This design was run with a modified .lib file in place of the original IHP SG13G2 PDK's. Gate delays, capacitances and power were changed (see the excerpt below), so these are not the results of the original IHP SG13G2. The PDK's .lef, .gds and wire RC files are unchanged.

==> src/rtl/traffic_light_monitor.sv <==
// Passive safety monitor for the three-light intersection controller.
// Samples sensors and light codes every clock and latches sticky fault flags.
module traffic_light_monitor #(
  parameter int YELLOW_MIN = 3,
  parameter int MAX_WAIT   = 16
) (
  input  logic       i_clk,
  input  logic       i_rst_n,
  input  logic       i_clear,
  input  logic       i_s1,
  input  logic       i_s2,
  input  logic       i_s3,
  input  logic [1:0] i_l1,
  input  logic [1:0] i_l2,
  input  logic [1:0] i_l3,
  output logic       o_fault,
  output logic [4:0] o_fault_flags,
  output logic [1:0] o_fault_light
);

  localparam int YW = $clog2(YELLOW_MIN + 1);
  localparam int WW = $clog2(MAX_WAIT + 1);

  localparam logic [1:0] LC_ILLEGAL = 2'b00;
  localparam logic [1:0] LC_GREEN   = 2'b01;
  localparam logic [1:0] LC_YELLOW  = 2'b10;
  localparam logic [1:0] LC_RED     = 2'b11;

  localparam logic [YW-1:0] YMIN    = YW'(YELLOW_MIN);
  localparam logic [WW-1:0] WMAX    = WW'(MAX_WAIT);
  localparam logic [WW-1:0] WMAX_M1 = WW'(MAX_WAIT - 1);

  logic [2:0][1:0] w_light;
  logic [2:0]      w_sens;
  logic [2:0]      w_trans;
  logic [2:0]      w_short;
  logic [2:0]      w_starve;
  logic [2:0]      w_code;
  logic [2:0]      w_lfault;
  logic            w_conflict;
  logic [4:0]      w_new_flags;
  logic [4:0]      w_flags_next;
  logic [1:0]      w_first_light;
  logic [1:0]      w_light_base;
  logic [1:0]      w_light_next;

  logic            r_primed;
  logic [4:0]      r_flags;
  logic [1:0]      r_light;

  assign w_light = {i_l3, i_l2, i_l1};
  assign w_sens  = {i_s3, i_s2, i_s1};

  generate
    for (genvar gi = 0; gi < 3; gi++) begin : g_light
      logic [1:0]    r_prev;
      logic [YW-1:0] r_ycnt;
      logic [WW-1:0] r_wcnt;
      logic          w_cur_g;
      logic          w_cur_y;
      logic          w_cur_r;
      logic          w_wait_cond;

      assign w_cur_g     = (w_light[gi] == LC_GREEN);
      assign w_cur_y     = (w_light[gi] == LC_YELLOW);
      assign w_cur_r     = (w_light[gi] == LC_RED);
      assign w_wait_cond = w_sens[gi] && !w_cur_g;

      assign w_code[gi]  = (w_light[gi] == LC_ILLEGAL);
      // Transitions touching code 00 are reported only as illegal code.
      assign w_trans[gi] = r_primed && !w_code[gi] && (r_prev != LC_ILLEGAL) &&
                           (((r_prev == LC_GREEN)  && w_cur_r) ||
                            ((r_prev == LC_RED)    && w_cur_y) ||
                            ((r_prev == LC_YELLOW) && w_cur_g));
      assign w_short[gi]  = r_primed && (r_prev == LC_YELLOW) && w_cur_r && (r_ycnt < YMIN);
      // Fires on the edge the counter reaches MAX_WAIT and every saturated edge after.
      assign w_starve[gi] = w_wait_cond && (r_wcnt >= WMAX_M1);
      assign w_lfault[gi] = w_trans[gi] | w_short[gi] | w_starve[gi] | w_code[gi];

      always_ff @(posedge i_clk or negedge i_rst_n) begin
        if (!i_rst_n) begin
          r_prev <= LC_RED;
          r_ycnt <= '0;
          r_wcnt <= '0;
        end else begin
          r_prev <= w_light[gi];
          if (w_cur_y) begin
            if (r_ycnt != YMIN) r_ycnt <= r_ycnt + 1'b1;
          end else begin
            r_ycnt <= '0;
          end
          if (w_wait_cond) begin
            if (r_wcnt != WMAX) r_wcnt <= r_wcnt + 1'b1;
          end else begin
            r_wcnt <= '0;
          end
        end
      end
    end
  endgenerate

  assign w_conflict  = (i_l1 != LC_RED) && ((i_l2 != LC_RED) || (i_l3 != LC_RED));
  assign w_new_flags = {|w_code, |w_starve, |w_short, |w_trans, w_conflict};

  always_comb begin
    w_first_light = 2'd0;
    if (w_lfault[0])      w_first_light = 2'd1;
    else if (w_lfault[1]) w_first_light = 2'd2;
    else if (w_lfault[2]) w_first_light = 2'd3;
  end

  // Clear is applied first so a fault seen in the same cycle still lands.
  always_comb begin
    w_flags_next = (i_clear ? 5'd0 : r_flags) | w_new_flags;
    w_light_base = i_clear ? 2'd0 : r_light;
    w_light_next = (w_light_base == 2'd0) ? w_first_light : w_light_base;
  end

  always_ff @(posedge i_clk or negedge i_rst_n) begin
    if (!i_rst_n) begin
      r_primed <= 1'b0;
      r_flags  <= '0;
      r_light  <= '0;
    end else begin
      r_primed <= 1'b1;
      r_flags  <= w_flags_next;
      r_light  <= w_light_next;
    end
  end

  assign o_fault       = |r_flags;
  assign o_fault_flags = r_flags;
  assign o_fault_light = r_light;

endmodule

==> config.mk <==
export PLATFORM = ihp-sg13g2
export DESIGN_NAME = traffic_light_monitor
export DESIGN_NICKNAME = d
export VERILOG_FILES = /design/src/rtl/traffic_light_monitor.sv
export SDC_FILE = /design/constraint.sdc
export NUM_CORES = 1
export LEC_CHECK = 0
export ABC_AREA = 0
export ABC_CLOCK_PERIOD_IN_PS = 2100
export BUFFER_PORTS_ARGS = -buffer_cell sg13g2_buf_2
export CORE_UTILIZATION = 40
export DETAILED_ROUTE_END_ITERATION = 10
export LIB_FILES = /design/modified/sg13g2_stdcell_typ_1p20V_25C.lib
export PLACE_DENSITY = 0.7
export SYNTH_ARGS = -nofsm -noshare
export SYNTH_HDL_FRONTEND = slang
export SYNTH_SLANG_ARGS = --single-unit
==> constraint.sdc <==
create_clock -name i_clk -period 2.1 [get_ports i_clk]
set_input_delay 0 -clock i_clk [delete_from_list [all_inputs] [get_ports i_clk]]
set_output_delay 0 -clock i_clk [all_outputs]
set_load 0.01 [all_outputs]
==> ihp-sg13g2_excerpts/config.mk <==
# Excerpt of ihp-sg13g2/config.mk
# A value set with ?= is a default, which the design's own settings replace.
export DONT_USE_CELLS += \
sg13g2_lgcp_1 \
sg13g2_sighold \
sg13g2_slgcp_1 \
sg13g2_dfrbp_2
export IO_PLACER_V ?= Metal2
export IO_PLACER_H ?= Metal3
export MIN_ROUTING_LAYER    ?= Metal2
export MAX_ROUTING_LAYER    ?= Metal5
==> ihp-sg13g2_excerpts/tech.lef <==
# Excerpt of ihp-sg13g2/lef/sg13g2_tech.lef
LAYER Metal2
  TYPE ROUTING ;
  DIRECTION VERTICAL ;
  PITCH 0.48 ;
  WIDTH 0.20 ;
END Metal2
LAYER Metal3
  TYPE ROUTING ;
  DIRECTION HORIZONTAL ;
  PITCH 0.42 ;
  WIDTH 0.20 ;
END Metal3
LAYER Metal4
  TYPE ROUTING ;
  DIRECTION VERTICAL ;
  PITCH 0.48 ;
  WIDTH 0.20 ;
END Metal4
LAYER Metal5
  TYPE ROUTING ;
  DIRECTION HORIZONTAL ;
  PITCH 0.42 ;
  WIDTH 0.20 ;
END Metal5
# Excerpt of ihp-sg13g2/lef/sg13g2_stdcell.lef
SITE CoreSite
  CLASS CORE ;
  SIZE 0.48 BY 3.78 ;
END CoreSite
==> ihp-sg13g2_excerpts/setRC.tcl <==
# Excerpt of ihp-sg13g2/setRC.tcl
# Resistance in kohm and capacitance in pF, per um of wire. Final timing uses extracted values instead.
set_layer_rc -layer Metal2 -resistance 2.53519E-03 -capacitance 1.69121E-04
set_layer_rc -layer Metal3 -resistance 1.54329E-03 -capacitance 1.82832E-04
set_layer_rc -layer Metal4 -resistance 6.31424E-04 -capacitance 1.66454E-04
set_layer_rc -layer Metal5 -resistance 6.84051E-04 -capacitance 8.57431E-05
set_wire_rc -signal -resistance 2.07259E-03 -capacitance 1.73072E-04
set_wire_rc -clock -resistance 2.48603E-03 -capacitance 1.44812E-04
==> ihp-sg13g2_excerpts/modified/cells.lib <==
/* Modified .lib (not the original IHP SG13G2 values) */
/* An excerpt, not the whole library; the values are the modified ones that the flow read. Cells:
   for some kinds of gate, the type with the most instances after synthesis of run 1. It also covers
   part of the worst setup path after layout of run 1. Some of that path's arcs have their delay
   table, with only the index points near the path's slews and loads. Where several tables fit an
   arc's edges, the slowest sets its delay; tables that set no delay on this path are left out. The
   other tables are samples, cut to their first index points. Everything else is left out. */
/* /design/modified/sg13g2_stdcell_typ_1p20V_25C.lib (modified) */
library (sg13g2_stdcell_typ_1p20V_25C) {
  delay_model : table_lookup;
  capacitive_load_unit (1,pf);
  leakage_power_unit : "1pW";
  time_unit : "1ns";
  voltage_unit : "1V";
  nom_voltage : 1.2;
  power_lut_template (POWER_7x7ds1) {
    variable_1 : input_transition_time;
    variable_2 : total_output_net_capacitance;
  }
  lu_table_template (TIMING_DELAY_7x7ds1) {
    variable_1 : input_net_transition;
    variable_2 : total_output_net_capacitance;
  }
  power_lut_template (passive_POWER_7x1ds1) {
    variable_1 : input_transition_time;
  }
  cell (sg13g2_a21oi_1) {
    area : 9.072;
    cell_leakage_power : 59.528;
    pin (Y) {
      direction : "output";
      function : "!((A1*A2)+B1)";
    }
    pin (A1) {
      direction : "input";
      capacitance : 0.00397837;
    }
    pin (A2) {
      direction : "input";
      capacitance : 0.00402533;
    }
    pin (B1) {
      direction : "input";
      capacitance : 0.00379934;
    }
  }
  cell (sg13g2_a22oi_1) {
    area : 10.8486;
    pin (Y) {
      direction : "output";
      function : "!((A1*A2)+(B1*B2))";
      timing () {
        related_pin : "A2";
        timing_sense : negative_unate;
        timing_type : combinational;
        when : "(A1 * B1)";
        cell_fall (TIMING_DELAY_7x7ds1) {
          index_1 ("0.0186, 0.0966");
          index_2 ("0.001, 0.0234");
          values ( \
            "0.0406411, 0.120416", \
            "0.0659997, 0.151775" \
          );
        }
      }
    }
    pin (A1) {
      direction : "input";
      capacitance : 0.00409677;
    }
    pin (A2) {
      direction : "input";
      capacitance : 0.00408631;
    }
    pin (B1) {
      direction : "input";
      capacitance : 0.00400999;
    }
    pin (B2) {
      direction : "input";
      capacitance : 0.00398031;
    }
  }
  cell (sg13g2_and2_1) {
    area : 9.072;
    cell_leakage_power : 52.2918;
    pin (X) {
      direction : "output";
      function : "(A*B)";
      timing () {
        related_pin : "A";
        timing_sense : positive_unate;
        timing_type : combinational;
        cell_rise (TIMING_DELAY_7x7ds1) {
          index_1 ("0.0186, 0.0966");
          index_2 ("0.001, 0.0234");
          values ( \
            "0.0609937, 0.124275", \
            "0.0906082, 0.154785" \
          );
        }
      }
    }
    pin (A) {
      direction : "input";
      capacitance : 0.00348331;
    }
    pin (B) {
      direction : "input";
      capacitance : 0.00347448;
    }
  }
  cell (sg13g2_dfrbpq_1) {
    area : 48.9888;
    cell_leakage_power : 260.363;
    pin (Q) {
      direction : "output";
      function : "IQ";
      timing () {
        related_pin : "CLK";
        timing_sense : non_unate;
        timing_type : rising_edge;
        cell_rise (TIMING_DELAY_7x7ds1) {
          index_1 ("0.0186, 0.0966, 0.174");
          index_2 ("0.001, 0.0234, 0.039");
          values ( \
            "0.154749, 0.21934, 0.262223", \
            "0.191944, 0.257105, 0.300103", \
            "0.217356, 0.282398, 0.325384" \
          );
        }
      }
    }
    pin (CLK) {
      direction : "input";
      capacitance : 0.00335131;
      internal_power () {
        rise_power (passive_POWER_7x1ds1) {
          index_1 ("0.0186, 0.0966");
          values ( \
            "0.0122619, 0.0118332" \
          );
        }
      }
    }
    pin (D) {
      direction : "input";
      capacitance : 0.00171774;
    }
    pin (RESET_B) {
      direction : "input";
      capacitance : 0.00615486;
    }
    ff (IQ,IQN) {
      clear : "RESET_B'";
      clocked_on : "CLK";
      next_state : "D";
    }
  }
  cell (sg13g2_inv_1) {
    area : 5.4432;
    cell_leakage_power : 28.9815;
    pin (Y) {
      direction : "output";
      function : "!(A)";
      timing () {
        related_pin : "A";
        timing_sense : negative_unate;
        timing_type : combinational;
        cell_rise (TIMING_DELAY_7x7ds1) {
          index_1 ("0.0186, 0.0966, 0.174");
          index_2 ("0.001, 0.0234, 0.039");
          values ( \
            "0.0148066, 0.0611258, 0.0922586", \
            "0.02868, 0.0917129, 0.124086", \
            "0.0356107, 0.115942, 0.152091" \
          );
        }
      }
    }
    pin (A) {
      direction : "input";
      capacitance : 0.00372769;
    }
  }
  cell (sg13g2_nand2_1) {
    area : 7.2576;
    cell_leakage_power : 40.6228;
    pin (Y) {
      direction : "output";
      function : "!(A*B)";
    }
    pin (A) {
      direction : "input";
      capacitance : 0.00317452;
    }
    pin (B) {
      direction : "input";
      capacitance : 0.00327593;
    }
  }
  cell (sg13g2_nand4_1) {
    area : 10.8864;
    pin (Y) {
      direction : "output";
      function : "!(A*B*C*D)";
      timing () {
        related_pin : "B";
        timing_sense : negative_unate;
        timing_type : combinational;
        cell_fall (TIMING_DELAY_7x7ds1) {
          index_1 ("0.0966, 0.174");
          index_2 ("0.001, 0.0234");
          values ( \
            "0.0611758, 0.177172", \
            "0.0727877, 0.196305" \
          );
        }
      }
    }
    pin (A) {
      direction : "input";
      capacitance : 0.00315813;
    }
    pin (B) {
      direction : "input";
      capacitance : 0.00331137;
    }
    pin (C) {
      direction : "input";
      capacitance : 0.00333198;
    }
    pin (D) {
      direction : "input";
      capacitance : 0.00329927;
    }
  }
  cell (sg13g2_nor2_1) {
    area : 7.2576;
    cell_leakage_power : 29.8525;
    pin (Y) {
      direction : "output";
      function : "!(A+B)";
      timing () {
        related_pin : "A";
        timing_sense : negative_unate;
        timing_type : combinational;
        cell_rise (TIMING_DELAY_7x7ds1) {
          index_1 ("0.0186, 0.0966, 0.174");
          index_2 ("0.001, 0.0234, 0.039");
          values ( \
            "0.0293635, 0.121042, 0.183887", \
            "0.0459274, 0.142828, 0.205885", \
            "0.0549276, 0.161837, 0.225698" \
          );
        }
      }
      internal_power () {
        related_pin : "B";
        rise_power (POWER_7x7ds1) {
          index_1 ("0.0186, 0.0966, 0.174");
          index_2 ("0.001, 0.0234");
          values ( \
            "0.00212556, 0.00252312", \
            "0.00204618, 0.0022821", \
            "0.00219281, 0.00226105" \
          );
        }
      }
    }
    pin (A) {
      direction : "input";
      capacitance : 0.00291905;
    }
    pin (B) {
      direction : "input";
      capacitance : 0.0028023;
    }
  }
  cell (sg13g2_o21ai_1) {
    area : 9.072;
    cell_leakage_power : 51.9224;
    pin (Y) {
      direction : "output";
      function : "!((A1+A2)*B1)";
      timing () {
        related_pin : "A1";
        timing_sense : negative_unate;
        timing_type : combinational;
        cell_rise (TIMING_DELAY_7x7ds1) {
          index_1 ("0.0186, 0.0966, 0.174");
          index_2 ("0.001, 0.0234");
          values ( \
            "0.0528048, 0.176665", \
            "0.0753252, 0.202265", \
            "0.0899684, 0.224174" \
          );
        }
      }
    }
    pin (A1) {
      direction : "input";
      capacitance : 0.00384357;
    }
    pin (A2) {
      direction : "input";
      capacitance : 0.00380828;
    }
    pin (B1) {
      direction : "input";
      capacitance : 0.00365898;
    }
  }
  cell (sg13g2_or4_1) {
    area : 14.5152;
    cell_leakage_power : 84.3941;
    pin (X) {
      direction : "output";
      function : "(A+B+C+D)";
      timing () {
        related_pin : "D";
        timing_sense : positive_unate;
        timing_type : combinational;
        cell_rise (TIMING_DELAY_7x7ds1) {
          index_1 ("0.0186, 0.0966, 0.174");
          index_2 ("0.001, 0.0234");
          values ( \
            "0.0551772, 0.118932", \
            "0.0907636, 0.155409", \
            "0.113213, 0.179216" \
          );
        }
      }
    }
    pin (A) {
      direction : "input";
      capacitance : 0.00339008;
    }
    pin (B) {
      direction : "input";
      capacitance : 0.00327127;
    }
    pin (C) {
      direction : "input";
      capacitance : 0.00322835;
    }
    pin (D) {
      direction : "input";
      capacitance : 0.0031208;
    }
  }
  cell (sg13g2_tiehi) {
    area : 7.2576;
    cell_leakage_power : 26.1297;
    pin (L_HI) {
      direction : "output";
      function : "1";
    }
  }
  cell (sg13g2_xor2_1) {
    area : 14.5152;
    cell_leakage_power : 88.7122;
    pin (X) {
      direction : "output";
      function : "(A^B)";
      timing () {
        related_pin : "A";
        timing_sense : non_unate;
        timing_type : combinational;
        cell_rise (TIMING_DELAY_7x7ds1) {
          index_1 ("0.0186, 0.0966, 0.174");
          index_2 ("0.001, 0.0234, 0.039");
          values ( \
            "0.0510918, 0.16588, 0.244499", \
            "0.0759855, 0.194677, 0.273551", \
            "0.0912195, 0.218918, 0.298453" \
          );
        }
      }
      internal_power () {
        related_pin : "B";
        rise_power (POWER_7x7ds1) {
          index_1 ("0.0186, 0.0966");
          index_2 ("0.001, 0.0234");
          values ( \
            "0.00593724, 0.0055874", \
            "0.00535498, 0.0053086" \
          );
        }
      }
    }
    pin (A) {
      direction : "input";
      capacitance : 0.00683687;
    }
    pin (B) {
      direction : "input";
      capacitance : 0.00611138;
    }
  }
}
# results with the modified .lib
## After elaboration in Yosys (flattened, before gate mapping)

Cells that the tools add are included.

- Register bits: 35
- Input port bits: 12
- Output and inout bits: 8
- Logic and storage cells: 144

- $add $sub $neg: 6
- $lt $le $gt $ge: 6
- Equal/unequal tests: 33
- Muxes and demuxes: 18
- Bitwise gates (word level): 10
- Reduce and logical (&&, ||, !) cells: 59

Operator list:

| operator | count |
|---|---|
| 2-to-1 mux 5 bit | 7 |
| logical AND 1 bit | 34 |
| equality test 2 bit (second input constant) | 12 |
| 2-to-1 mux 2 bit | 11 |
| adder 5 x 1 -> 5 bit (second input constant) | 3 |
| greater-or-equal comparator 5 x 4 -> 1 bit (second input constant) | 3 |
| inequality test 5 bit (second input constant) | 3 |
| equality test 2 x 1 -> 1 bit (second input constant) | 6 |
| inequality test 2 x 1 -> 1 bit (second input constant) | 6 |
| inequality test 2 bit (second input constant) | 6 |
| OR reduction 3 bit | 4 |
| bitwise OR 1 bit | 9 |
| zero test 2 bit | 4 |
| logical OR 1 bit | 7 |
| adder 2 x 1 -> 2 bit (second input constant) | 3 |
| zero test 1 bit | 6 |
| less-than comparator 2 bit (second input constant) | 3 |
| nonzero test 2 bit | 3 |
| bitwise OR 5 bit | 1 |
| OR reduction 5 bit | 1 |

## Logic depth before layout (Yosys ltp)

Gate-level depths: netlist of run 1.

- Depth after elaboration: 12
- Gate-level depth with buffers: 5
- Gate-level depth less buffers: 5

## Worst setup path before layout of run 1

OpenSTA, ideal clock, no wires.

- Path type: reg2reg
- Start: register g_light[0].r_wcnt[0]
- End: register r_light[1], in the netlist o_fault_light[1]
- Setup time: 0.123 ns
- Arrival: 0.687 ns
- Required time: 1.977 ns
- Slack: 1.290 ns
- Stages on the path, launching flop included: 6
- Path buffers: 0
- Clock period less this slack: 0.810 ns
- Cell sequence: dfrbpq_1 > nand4_1 > a221oi_1 > or4_1 > or2_1 > a22oi_1

- Word-level cells in the longest chain between the ends: 6

Ends and longest elaborated chain:

| element | RTL line | text |
|---|---|---|
| start: declaration | 58 | `logic [WW-1:0] r_wcnt;` |
| start signal: assignment | 93 | `if (r_wcnt != WMAX) r_wcnt <= r_wcnt + 1'b1;` |
| greater-or-equal comparator 5 x 4 -> 1 bit | 77 | `assign w_starve[gi] = w_wait_cond && (r_wcnt >= WMAX_M1);` |
| logical AND 1 bit | 77 |  |
| bitwise OR 1 bit (2 in series) | 78 | `assign w_lfault[gi] = w_trans[gi] \| w_short[gi] \| w_starve[gi] \| w_code[gi];` |
| 2-to-1 mux 2 bit | 107 | `if (w_lfault[0]) w_first_light = 2'd1;` |
| 2-to-1 mux 2 bit | 116 | `w_light_next = (w_light_base == 2'd0) ? w_first_light : w_light_base;` |
| via w_light_next[1] | 45 | `logic [1:0] w_light_next;` |
| end signal: assignment | 127 | `r_light <= w_light_next;` |
| end: declaration | 49 | `logic [1:0] r_light;` |

The timed path passes the listed nets, and every way through them passes these cells.
A chain may end at the register's enable or synchronous reset.

## Final worst setup path of run 1

Ends and elaborated chain as after synthesis.

## Cells and area after synthesis of run 1, for the excerpt's cell types

Instances and area:

| cell type | count | total area (µm²) |
|---|---|---|
| dfrbpq_1 | 35 | 1714.6 |
| inv_1 | 20 | 108.9 |
| nor2_1 | 16 | 116.1 |
| nand2_1 | 11 | 79.8 |
| a21oi_1 | 10 | 90.7 |
| xor2_1 | 8 | 116.1 |
| o21ai_1 | 6 | 54.4 |
| nand4_1 | 4 | 43.5 |
| a22oi_1 | 3 | 32.5 |
| and2_1 | 3 | 27.2 |
| or4_1 | 2 | 29.0 |
| tiehi | 1 | 7.3 |
| other types (13) | 45 | 491.7 |
| total | 164 | 2912.0 |

## Cell delays on the worst setup path of the routed design of run 1

With extracted wires. A load is pins plus wire; the timer also models wire resistance, so a delay can differ from the table's value at that load.

- Path type: reg2reg
- Clock arrival at the launching flip-flop: 0.2119 ns

Arc by arc:

| cell type | pins | edge in and out | wire delay to the input (ns) | input transition (ns) | load (pF) | cell delay (ns) |
|---|---|---|---|---|---|---|
| dfrbpq_1 | CLK to Q | rise to rise | 0.0000 | 0.0383 | 0.0231 | 0.2280 |
| nand4_1 | B to Y | rise to fall | 0.0000 | 0.0991 | 0.0118 | 0.1178 |
| a221oi_1 | B2 to Y | fall to rise | 0.0001 | 0.1042 | 0.0093 | 0.1792 |
| or4_1 | D to X | rise to rise | 0.0002 | 0.1523 | 0.0105 | 0.1347 |
| or2_1 | B to X | rise to rise | 0.0001 | 0.0529 | 0.0070 | 0.0815 |
| a22oi_1 | A2 to Y | rise to fall | 0.0001 | 0.0369 | 0.0028 | 0.0533 |

- Arrival: 1.0070 ns
- Required time: 2.1940 ns
- Slack: 1.1871 ns

# results with the modified .lib
==> results of run 1 <==
## cell type report
cell class | count | area (um^2) | share of cell area, %
Multi-Input combinational cell | 108 | 1080 | 31.1
Sequential cell | 35 | 1710 | 49.3
Timing Repair Buffer | 35 | 388 | 11.2
Tie cell | 1 | 7.26 | 0.209
Clock buffer | 14 | 176 | 5.06
Inverter | 20 | 109 | 3.13
## path summary, 6_finish.rpt
| check | start | endpoint | slack, ns | cells after the start |
|---|---|---|---|---|
| setup / recovery | g_light[0].r_wcnt[0]$_DFFE_PN0P_ | o_fault_light[1]$_DFF_PN0_ | 1.19 | 5 |
| hold / removal | i_l3[1] | g_light[2].r_prev[1]$_DFF_PN1_ | 0.25 | 3 |
| max in group asynchronous | i_rst_n | g_light[0].r_wcnt[2]$_DFFE_PN0P_ | 1.30 | 4 |
| min in group asynchronous | i_rst_n | g_light[2].r_wcnt[2]$_DFFE_PN0P_ | 0.32 | 2 |
| setup reg to reg | g_light[0].r_wcnt[0]$_DFFE_PN0P_ | o_fault_light[1]$_DFF_PN0_ | 1.19 | 5 |
| hold reg to reg | g_light[1].r_ycnt[0]$_DFFE_PN0P_ | g_light[1].r_ycnt[0]$_DFFE_PN0P_ | 0.29 | 1 |
## cell usage in the layout, fill, tap and decap left out
master and count:
buf_2 24, nand3_1 4, xnor2_1 6, dlygate4sd3_1 11, or4_1 2, nand2_1 11, a21o_1 1, nor2_1 16
or2_1 2, xor2_1 8, and3_1 2, nor4_1 4, a221oi_1 2, or2_2 1, nor2b_1 6, and4_1 1
nand3b_1 4, nand4_1 4, dfrbpq_1 35, tiehi 1, buf_1 5, o21ai_1 6, nand2b_1 2, buf_4 9
inv_1 20, a21oi_1 10, a22oi_1 3, nor3_1 10, and2_1 3
## state kept, by name (all words and copies together) (netlist names)
register / count
o_fault_light: 2
r_primed: 1
g_light.r_ycnt: 6
o_fault_flags: 5
g_light.r_prev: 6
g_light.r_wcnt: 15
## critical path, delay by kind of cell, from the launching register on
| kind | cells | cell delay (ns) |
|---|---|---|
| AO/OA/AOI/OAI | 2 | 0.23 |
| flip-flops | 1 | 0.23 |
| AND/OR/NAND/NOR | 3 | 0.33 |
## cells in the mapped netlist (all sizes together)
master	instances	area share (%)
nand4	4	1.5
a22oi	3	1.1
nand3b	4	1.7
nor2b	6	1.9
o21ai	6	1.9
nand3	4	1.2
inv	20	3.7
or2	3	1.0
nor2	16	4.0
a221oi	2	1.0
and4	1	0.50
nor3	10	3.1
tiehi	1	0.25
xnor2	6	3.0
nand2	11	2.7
and2	3	0.93
xor2	8	4.0
dfrbpq	35	59
a21oi	10	3.1
a21o	1	0.44
nand2b	2	0.62
and3	2	0.87
nor4	4	1.5
or4	2	1.0
## routing by layer
metal	global-route usage [%]	up-vias	share of wire, %	wire [um]
Metal1	-	674	-	-
Metal2	11.9	546	54	2380
Metal3	6.94	14	44	1930
Metal4	0	0	1.7	76
Metal5	0	-	0	0
## logic make-up after synthesis
family                    after synthesis  share of synthesized area, %
AOI/OAI and AO/OA                      22                          7.54
buffers and inverters                  20                          3.74
other                                   1                         0.249
xor gates and xnor gates               14                          6.98
and+or+nand+nor                        72                          22.6
DFF                                    35                          58.9
## power groups by stage
stage / combinational [mW] / sequential, mW / clock (mW)
after floorplan: 0.0448 / 1.07 / 0
after global placement: 0.0882 / 1.07 / 0
after detailed placement: 0.0895 / 1.07 / 0
after CTS: 0.100 / 1.06 / 0.347
after global routing: 0.110 / 1.06 / 0.374
final: 0.0990 / 1.06 / 0.334
## per-stage QoR
stage | hold slack [ns] | total power [mW] | cells | cell area, um^2 | utilization (%)
final | 0.250 | 1.49 | 213 | 3480 | 49.2
after floorplan | 0.0459 | 1.11 | 164 | 2910 | -
after CTS | 0.240 | 1.51 | 213 | 3480 | 49.2
after global placement | 0.135 | 1.16 | 188 | 3120 | 44.2
after detailed placement | 0.137 | 1.16 | 188 | 3120 | 44.2
after global routing | 0.245 | 1.55 | 213 | 3480 | 49.2
## repair_timing
item,4_1_cts,5_1_grt
hold endpoints to repair,30,0
setup endpoints to repair,0,0
hold buffers,11,0
==> flow_metrics.py, run 1 <==
metrics = {
    "critical_path": {
        "crit_slowest_cell": "dfrbpq_1",
        "worstSetupPathType": "flop to flop",
        "crit_path_end_kind": "flop",
        "worstPathArrival_ns": 1.01,
        "path_max_fanout": 5,
        "path_cells": "nand4_1 > a221oi_1 > or4_1 > or2_1 > a22oi_1",
        "cp_data_required_time_ns": 2.19,
        "slowest_delay_ns": 0.23,
        "start_kind": "flop",
    },
    "power_and_ir_drop": {
        "p_leak_nw": 108,
        "pwr-share-comb_pct": 6.6,
        "power_density_nw_per_um2": 429,
        "p_seq_share_pct": 71.0,
        "swShare_pct": 17.0,
        "vdd_drop_max_mv": 3.93,
        "pwr-share-clk_pct": 22.4,
        "switching_power_uw": 254,
        "intPower_mw": 1.24,
    },
    "floorplanning": {
        "placementRows": 22,
        "dieArea_um2": 14500,
        "initial_utilization_pct": 41.2,
        "io_pins": 20,
        "die_h_um": 120,
        "nWellTaps": 0,
        "fp.coreArea_um2": 7070,
        "die_w_um": 120,
    },
    "timing": {
        "fmax_mhz": 1100,
        "finalSetupTns_ns": 0,
        "fin_crit_ns": 0.913,
        "drv_fanout": 0,
        "slew_headroom_pct": 91.2,
        "fin_ws_ns": 1.19,
        "fin_skew_ns": 0.00150,
        "max_slew.worst_pin.slew_ns": 0.222,
        "hold_viol": 0,
        "fin_crit_sh_pct": 43.5,
        "setup_violations": 0,
        "rsz0062_at_grt": "no",
        "slew_viol_final": 0,
    },
    "synthesis": {
        "mappedNetlistNets": 176,
        "syn_avg_cell_area_um2": 17.8,
        "ys_ff_latch": 35,
        "synth_cell_types": 25,
        "synthCells": 164,
        "synth_area_um2": 2910,
        "ys_warn_count": 1,
        "ys_seq_area_share_pct": 58.9,
    },
    "job": {
        "maxCapViolCount": 0,
    },
    "clocking": {
        "cts.sinks": 35,
        "clk_pin_slew_ns": 0.04,
        "post_cts_resized": 0,
        "cts-root-buf": "buf_4",
        "cts_setup_buffers": 0,
        "numCtsBuffers": 9,
        "tritoncts": "built",
        "clk_latency_ns": 0.21,
        "cts.path.max_buffers": 2,
        "htreeDepth": 3,
    },
    "placed_design": {
        "post-dp-hpwl_um": 3340,
        "io_buffers": 19,
        "dpl_worst_slack_ns": 1.20,
        "place_congestion": 0.466,
    },
    "global_route": {
        "grt_pass1_vias": 1271,
        "grt_pass1_wl_um": 7240,
        "track_usage_pct": 4.56,
        "grt_max_degree": 9,
        "antenna_found_initial": 0,
        "overflow": 0,
    },
    "routing": {
        "wl_per_cell_um": 20.6,
        "vias_per_cell": 5.79,
        "wl_um": 4390,
        "drt-initial-drc-count": 57,
        "vias": 1234,
        "dr.pass1.iters": 4,
        "drc": 0,
        "ant_nets": 0,
    },
    "cells_and_area": {
        "syn_to_final_growth_pct": 19.4,
        "nFillCells": 427,
        "drive_gt1_share_pct": 16.0,
        "num-nets-final": 222,
        "n_antenna_cell": 0,
    },
    "worst_hold_path": {
        "hold_class": "primary input to flop",
    },
    "run_status": {
        "outcome": "finished, final reports clean",
    },
}
Note: power is estimated with default switching activity, not from simulation.
==> run 2: changes to the inputs <==
--- a/config.mk
+++ b/config.mk
@@ -6,12 +6,12 @@
 export NUM_CORES = 1
 export LEC_CHECK = 0
 export ABC_AREA = 0
-export ABC_CLOCK_PERIOD_IN_PS = 2100
+export ABC_CLOCK_PERIOD_IN_PS = 800
 export BUFFER_PORTS_ARGS = -buffer_cell sg13g2_buf_2
 export CORE_UTILIZATION = 40
 export DETAILED_ROUTE_END_ITERATION = 10
 export LIB_FILES = /design/modified/sg13g2_stdcell_typ_1p20V_25C.lib
-export PLACE_DENSITY = 0.7
+export PLACE_DENSITY = 0.72
 export SYNTH_ARGS = -nofsm -noshare
 export SYNTH_HDL_FRONTEND = slang
 export SYNTH_SLANG_ARGS = --single-unit
==> constraint.sdc (replaced) <==
create_clock -name i_clk -period 0.8 [get_ports i_clk]
set_input_delay 0 -clock i_clk [delete_from_list [all_inputs] [get_ports i_clk]]
set_output_delay 0 -clock i_clk [all_outputs]
set_load 0.01 [all_outputs]
# results with the modified .lib
==> run 2 against run 1 <==
Against the previous run:
- the run now ends with negative setup slack unresolved
- highest routed layer unchanged
- largest cell class unchanged
- first-iteration DRC count rose by 23%
- sequential power rose to 2.6 times the previous value
- wire length rose by 6.3%
- critical endpoint unchanged
- clock power rose to 2.6 times the previous value
- hold slack got worse by 0.23 ns
- non-clock buffer count rose by 17
- combinational power rose to 2.9 times the previous value
- die area did not move
- sequential share of layout area fell by 1.6 points
==> flow_metrics.py, run 2 (synthesized netlist as in run 1, its figures left out) <==
metrics = {
    "global_route": {
        "antenna_found_initial": 0,
        "overflow": 0,
        "grt_pass1_wl_um": 7650,
        "grt_pass1_vias": 1331,
        "track_usage_pct": 4.85,
        "grt_max_degree": 9,
    },
    "cells_and_area": {
        "mostFrequentLayoutCell": "dfrbpq_1",
        "syn_to_final_growth_pct": 23.4,
        "drive_gt1_share_pct": 15.7,
        "n_antenna_cell": 0,
        "final_area_um2": 3590,
        "top_regs": "g_light.r_wcnt x15, g_light.r_prev x6, g_light.r_ycnt x6",
        "regMostFlops": "g_light.r_wcnt",
        "largest_reg_flops": 15,
        "nFillCells": 431,
        "fin_util_pct": 50.9,
        "layout_common_cells": "35 x dfrbpq_1, 26 x buf_2, 21 x buf_1, 20 x inv_1, 16 x nor2_1",
        "num-nets-final": 239,
    },
    "clocking": {
        "cts_setup_buffers": 0,
        "post_cts_resized": 0,
        "clk_latency_ns": 0.22,
        "htreeDepth": 3,
        "tritoncts": "built",
        "numCtsBuffers": 9,
        "cts-root-buf": "buf_4",
        "cts.sinks": 35,
        "clk_pin_slew_ns": 0.04,
        "cts.path.max_buffers": 2,
    },
    "routing": {
        "wl_metal4_um": 76,
        "drc": 0,
        "ant_nets": 0,
        "wl_per_cell_um": 20.3,
        "drt-initial-drc-count": 70,
        "wl_metal2_um": 2600,
        "dr_wl_metal3_um": 1990,
        "dr.pass1.iters": 4,
        "wl_um": 4670,
        "vias": 1285,
        "vias_per_cell": 5.59,
    },
    "critical_path": {
        "crit_slowest_cell": "dlygate4sd3_1",
        "path_max_fanout": 6,
        "slowest_delay_ns": 0.37,
        "worstRegToRegCells": 5,
        "r2r-start": "g_light[0].r_wcnt[3]$_DFFE_PN0P_",
        "r2r-end": "o_fault_light[1]$_DFF_PN0_",
        "start_kind": "primary input",
        "path_buf_inv": 3,
        "rrSetupSlack_ns": -0.03,
        "crit_path_end_kind": "flop",
        "cp_data_required_time_ns": 0.89,
        "crit_family": "buffers and inverters",
        "worstSetupPathType": "primary input to flop",
        "worstPathArrival_ns": 0.92,
        "path_cells": "buf_2 > dlygate4sd3_1 > inv_1 > a221oi_1 > or4_1 > or2_1 > a22oi_1",
    },
    "power_and_ir_drop": {
        "switching_power_uw": 679,
        "pwr-share-clk_pct": 22.4,
        "vdd_drop_max_mv": 11.4,
        "swShare_pct": 17.3,
        "pwr-share-comb_pct": 7.2,
        "intPower_mw": 3.25,
        "p_leak_nw": 105,
        "power_mw": 3.93,
        "power_density_nw_per_um2": 1090,
        "p_seq_share_pct": 70.3,
    },
    "timing": {
        "rsz0062_at_grt": "yes",
        "hold_slack_ns": 0.0167,
        "fmax_mhz": 1210,
        "drv_fanout": 0,
        "fin_crit_sh_pct": 104,
        "fin_skew_ns": 0.00412,
        "fin_crit_ns": 0.829,
        "hold_viol": 0,
        "max_slew.worst_pin.slew_ns": 0.221,
        "slew_headroom_pct": 91.2,
        "fin_ws_ns": -0.0288,
        "slew_viol_final": 0,
        "setup_violations": 1,
    },
    "placed_design": {
        "place_congestion": 0.481,
        "placed_area_um2": 3260,
        "io_buffers": 19,
        "post-dp-hpwl_um": 3490,
    },
    "floorplanning": {
        "initial_utilization_pct": 41.2,
        "fp.coreArea_um2": 7070,
        "placementRows": 22,
        "io_pins": 20,
        "die_h_um": 120,
        "dieArea_um2": 14500,
        "die_w_um": 120,
        "nWellTaps": 0,
    },
    "worst_hold_path": {
        "hold_class": "primary input to asynchronous set/reset pin",
    },
    "run_status": {
        "outcome": "finished, violations left",
        "violations": "negative setup slack",
    },
    "job": {
        "maxCapViolCount": 0,
    },
}
==> run 2: cell types whose count changed in the layout (fill, tap and decap cells not counted) <==
cell / delta
buf_2: +2
buf_1: +16
dlygate4sd3_1: -1
==> run 2: repair_timing <==
item	in CTS	in global routing
hold endpoints to repair	28	0
endpoints found under the setup margin	1	3
cloned	0	0
hold buffers	10	0
pin swaps	0	0
==> run 2: worst max path at each step <==
stage / from / end / cells after the start
after CTS: g_light[0].r_wcnt[3]$_DFFE_PN0P_ / o_fault_light[1]$_DFF_PN0_ / 5
after floorplan: g_light[0].r_wcnt[0]$_DFFE_PN0P_ / o_fault_light[1]$_DFF_PN0_ / 5
after global routing: g_light[0].r_wcnt[3]$_DFFE_PN0P_ / o_fault_light[1]$_DFF_PN0_ / 5
after global placement: g_light[0].r_wcnt[3]$_DFFE_PN0P_ / o_fault_light[1]$_DFF_PN0_ / 5
final: i_l1[1] / o_fault_light[1]$_DFF_PN0_ / 7
after detailed placement: g_light[0].r_wcnt[3]$_DFFE_PN0P_ / o_fault_light[1]$_DFF_PN0_ / 5
==> run 2: per-layer routing <==
layer	track usage, %	share of wire, %	up-vias
Metal1	-	-	717
Metal2	12.9	56	552
Metal3	7.19	43	16
Metal4	0	1.6	0
Metal5	0	0	-
==> run 2: metrics by stage <==
stage,setup WS (ns),TNS (ns),std cells
finish,-0.0288,-0.0288,230
global route,-0.121,-0.184,230
CTS,-0.0360,-0.0360,230
detailed placement,-0.0187,-0.0187,206
global placement,0.000915,0,206
floorplan,0.00207,0,164
==> run 2: layout make-up <==
cell class              instances  area (um^2)  area share [%]
clock buffers                  14          176            4.90
inverters                      20          109            3.03
multi-input cells             108         1080            30.1
flip-flops and latches         35         1710            47.7
tie cells                       1         7.26           0.202
repair buffers                 52          506            14.1
==> run 2: power by group through the flow <==
| stage | Clock, mW | Combinational (mW) | Sequential (mW) |
|---|---|---|---|
| floorplan | 0 | 0.118 | 2.80 |
| CTS | 0.905 | 0.287 | 2.76 |
| global route | 0.983 | 0.321 | 2.77 |
| detailed placement | 0 | 0.263 | 2.79 |
| finish | 0.883 | 0.285 | 2.77 |
| global placement | 0 | 0.260 | 2.79 |
==> run 3: changes to the inputs <==
--- a/config.mk
+++ b/config.mk
@@ -5,13 +5,14 @@
 export SDC_FILE = /design/constraint.sdc
 export NUM_CORES = 1
 export LEC_CHECK = 0
-export ABC_AREA = 0
+export ABC_AREA = 1
 export ABC_CLOCK_PERIOD_IN_PS = 800
 export BUFFER_PORTS_ARGS = -buffer_cell sg13g2_buf_2
 export CORE_UTILIZATION = 40
 export DETAILED_ROUTE_END_ITERATION = 10
 export LIB_FILES = /design/modified/sg13g2_stdcell_typ_1p20V_25C.lib
-export PLACE_DENSITY = 0.72
+export PLACE_DENSITY = 0.71
 export SYNTH_ARGS = -nofsm -noshare
 export SYNTH_HDL_FRONTEND = slang
 export SYNTH_SLANG_ARGS = --single-unit
+export TNS_END_PERCENT = 50
# results with the modified .lib
==> run 3 against run 2 <==
Against the previous run:
- total power grew 0.65%
- worst setup slack better by 0.14 ns
- combinational power increased by 9.5%
- utilization is 2.0 points lower
- highest routed layer unchanged
- largest power group unchanged
- the run now ends clean
- hold slack gained 0.24 ns
- critical path depth increased by 3
- sequential share of layout area fell by 2.8 points
- critical endpoint unchanged
- final cell count up 16%
- clock power shrank 0.5%
- sequential power about the same
==> flow_metrics.py, run 3 <==
metrics = {
    "run_status": {
        "outcome": "finished, final reports clean",
    },
    "routing": {
        "drt-initial-drc-count": 59,
        "vias": 1388,
        "drc": 0,
        "dr.pass1.iters": 3,
        "ant_nets": 0,
        "vias_per_cell": 5.22,
        "wl_per_cell_um": 18.0,
        "wl_um": 4800,
    },
    "synthesis": {
        "synth_cell_types": 25,
        "synth_compound_area_share_pct": 5.43,
        "ys_seq_area_share_pct": 52.9,
        "synth_area_um2": 3240,
        "yosysTopAreaCell": "dfrbpq_1",
        "ys_warn_count": 1,
        "muxShareOfSynthArea_pct": 0,
        "ys.flop_type": "dfrbpq_1",
        "synth_xor_xnor_area_share_pct": 0,
        "syn_avg_cell_area_um2": 15.0,
        "synth_comb_area_leader": "simple AND/OR/NAND/NOR gates",
        "synth_area_leaders": "dfrbpq_1 53%, nand2_1 6.9%, inv_1 6.4%",
        "ys_ff_latch": 35,
        "synthCells": 216,
        "synth_simple_gate_area_share_pct": 32.9,
        "synth_top_area_share_pct": 52.9,
        "synth_common_cells": "38 x inv_1, 35 x dfrbpq_1, 31 x nand2_1",
        "synth.most_common_cell": "inv_1",
        "mappedNetlistNets": 228,
    },
    "critical_path": {
        "crit_path_end_kind": "flop",
        "startpoint": "r_primed$_DFF_PN0_",
        "cp_data_required_time_ns": 0.91,
        "worstSetupPathType": "flop to flop",
        "worstPathArrival_ns": 0.80,
        "start_kind": "flop",
        "path_max_fanout": 4,
        "r2r-start": "r_primed$_DFF_PN0_",
    },
    "timing": {
        "fin_crit_sh_pct": 86.3,
        "rsz0062_at_grt": "no",
        "finalSetupTns_ns": 0,
        "hold_slack_ns": 0.253,
        "fmax_mhz": 1450,
        "fin_skew_ns": 0.00226,
        "setup_violations": 0,
        "slew_viol_final": 0,
        "drv_fanout": 0,
        "fin_crit_ns": 0.690,
        "max_slew.worst_pin.slew_ns": 0.244,
        "slew_headroom_pct": 90.3,
        "hold_viol": 0,
    },
    "cells_and_area": {
        "nFillCells": 476,
        "top_regs": "g_light.r_wcnt x15, g_light.r_prev x6, g_light.r_ycnt x6",
        "n_antenna_cell": 0,
        "mostFrequentLayoutCell": "inv_1",
        "num-nets-final": 275,
        "drive_gt1_share_pct": 28.6,
        "layout_common_cells": "38 x inv_1, 35 x dfrbpq_1, 31 x nand2_1, 24 x buf_2, 17 x nor2_1",
        "syn_to_final_growth_pct": 17.6,
        "regMostFlops": "g_light.r_wcnt",
        "largest_reg_flops": 15,
        "final_area_um2": 3820,
    },
    "global_route": {
        "overflow": 0,
        "track_usage_pct": 4.80,
        "grt_max_degree": 9,
        "grt_pass1_vias": 1489,
        "grt_pass1_wl_um": 8280,
        "antenna_found_initial": 0,
    },
    "floorplanning": {
        "placementRows": 23,
        "die_h_um": 125,
        "dieArea_um2": 15600,
        "initial_utilization_pct": 41.6,
        "nWellTaps": 0,
        "fp.coreArea_um2": 7800,
        "io_pins": 20,
        "die_w_um": 125,
    },
    "clocking": {
        "cts-root-buf": "buf_4",
        "cts_setup_buffers": 0,
        "tritoncts": "built",
        "numCtsBuffers": 9,
        "clk_pin_slew_ns": 0.04,
        "clk_latency_ns": 0.22,
        "htreeDepth": 3,
        "cts.path.max_buffers": 2,
        "cts.sinks": 35,
    },
    "job": {
        "maxCapViolCount": 0,
    },
    "power_and_ir_drop": {
        "vdd_drop_max_mv": 7.88,
        "power_density_nw_per_um2": 1040,
        "intPower_mw": 3.26,
        "p_seq_share_pct": 69.9,
        "switching_power_uw": 703,
        "pwr-share-clk_pct": 22.2,
        "p_leak_nw": 121,
        "pwr-share-comb_pct": 7.9,
        "swShare_pct": 17.8,
    },
    "worst_hold_path": {
        "hold_start": "i_l2[1]",
        "hold_class": "primary input to flop",
    },
    "placed_design": {
        "place_congestion": 0.465,
        "placed_area_um2": 3460,
        "post-dp-hpwl_um": 3730,
        "io_buffers": 19,
    },
}
==> run 3: cell count changes after synthesis, moves of 4 or more <==
cell / previous run / this run
nand2_2: 0 / 15
nand2_1: 11 / 31
xor2_1: 8 / 0
nor2_2: 0 / 10
a21oi_2: 0 / 4
xnor2_1: 6 / 0
inv_1: 20 / 38
inv_2: 0 / 7
==> run 3: critical path: stages, from the launching register on <==
cell	delay [ns]
dfrbpq_1	0.22
inv_1	0.06
nor3_1	0.08
nand2_1	0.06
nand2b_1	0.03
nor2_2	0.02
nand2_2	0.02
inv_2	0.02
nand2_2	0.02
nand2_2	0.03
nand2_2	0.02
==> run 3: cell families (layout without fill, tap and decap cells) <==
| group | Yosys count | after routing |
|---|---|---|
| flops | 35 | 35 |
| buf+inv | 47 | 97 |
| simple gates | 116 | 116 |
| other cells | 1 | 1 |
| compound gates | 17 | 17 |
==> run 3: path summary, 6_finish.rpt <==
check	to	slack, ns	cells past startpoint
worst max-delay path	o_fault_light[1]$_DFF_PN0_	0.11	10
worst min-delay path	g_light[1].r_prev[1]$_DFF_PN1_	0.25	3
worst max register to register	o_fault_light[1]$_DFF_PN0_	0.11	10
worst min register to register	g_light[2].r_wcnt[4]$_DFFE_PN0P_	0.27	1
max in group asynchronous	g_light[0].r_ycnt[0]$_DFFE_PN0P_	0.17	3
min in group asynchronous	o_fault_flags[3]$_DFF_PN0_	0.33	2
==> run 3: stage by stage <==
step | util [%] | total power, mW | instances | setup slack [ns]
floorplan | - | 2.95 | 216 | 0.197
global placement | 44.3 | 3.08 | 241 | 0.125
detailed placement | 44.3 | 3.08 | 241 | 0.119
CTS | 48.9 | 3.99 | 266 | 0.105
global route | 48.9 | 4.11 | 266 | 0.0486
finish | 48.9 | 3.96 | 266 | 0.110
==> run 3: power groups by stage <==
stage	Clock (mW)	Combinational [mW]	Sequential, mW
3_3_place_gp	0	0.287	2.79
3_5_place_dp	0	0.289	2.79
5_1_grt	0.982	0.354	2.77
2_1_floorplan	0	0.162	2.79
4_1_cts	0.903	0.317	2.77
6_report	0.879	0.312	2.77
==> run 3: layout make-up <==
class | instances | area (um^2) | area share, %
Tie cell | 1 | 7.26 | 0.190
Clock buffer | 14 | 176 | 4.61
Inverter | 47 | 279 | 7.32
Timing Repair Buffer | 36 | 396 | 10.4
Multi-Input combinational cell | 133 | 1240 | 32.6
Sequential cell | 35 | 1710 | 44.9
==> run 3: what timing repair did <==
| item | 4_1_cts | 5_1_grt |
|---|---|---|
| gates resized for setup | 0 | 0 |
| endpoints found under the setup margin | 0 | 0 |
| hold endpoints to repair | 29 | 0 |
| hold buffers | 11 | 0 |
==> run 3: routing by layer <==
| metal | vias up | routed length [um] | track usage, % |
|---|---|---|---|
| Metal3 | 6 | 2150 | 7.60 |
| Metal4 | 0 | 52 | 0 |
| Metal5 | - | 0 | 0 |
| Metal1 | 795 | - | - |
| Metal2 | 587 | 2590 | 12.1 |
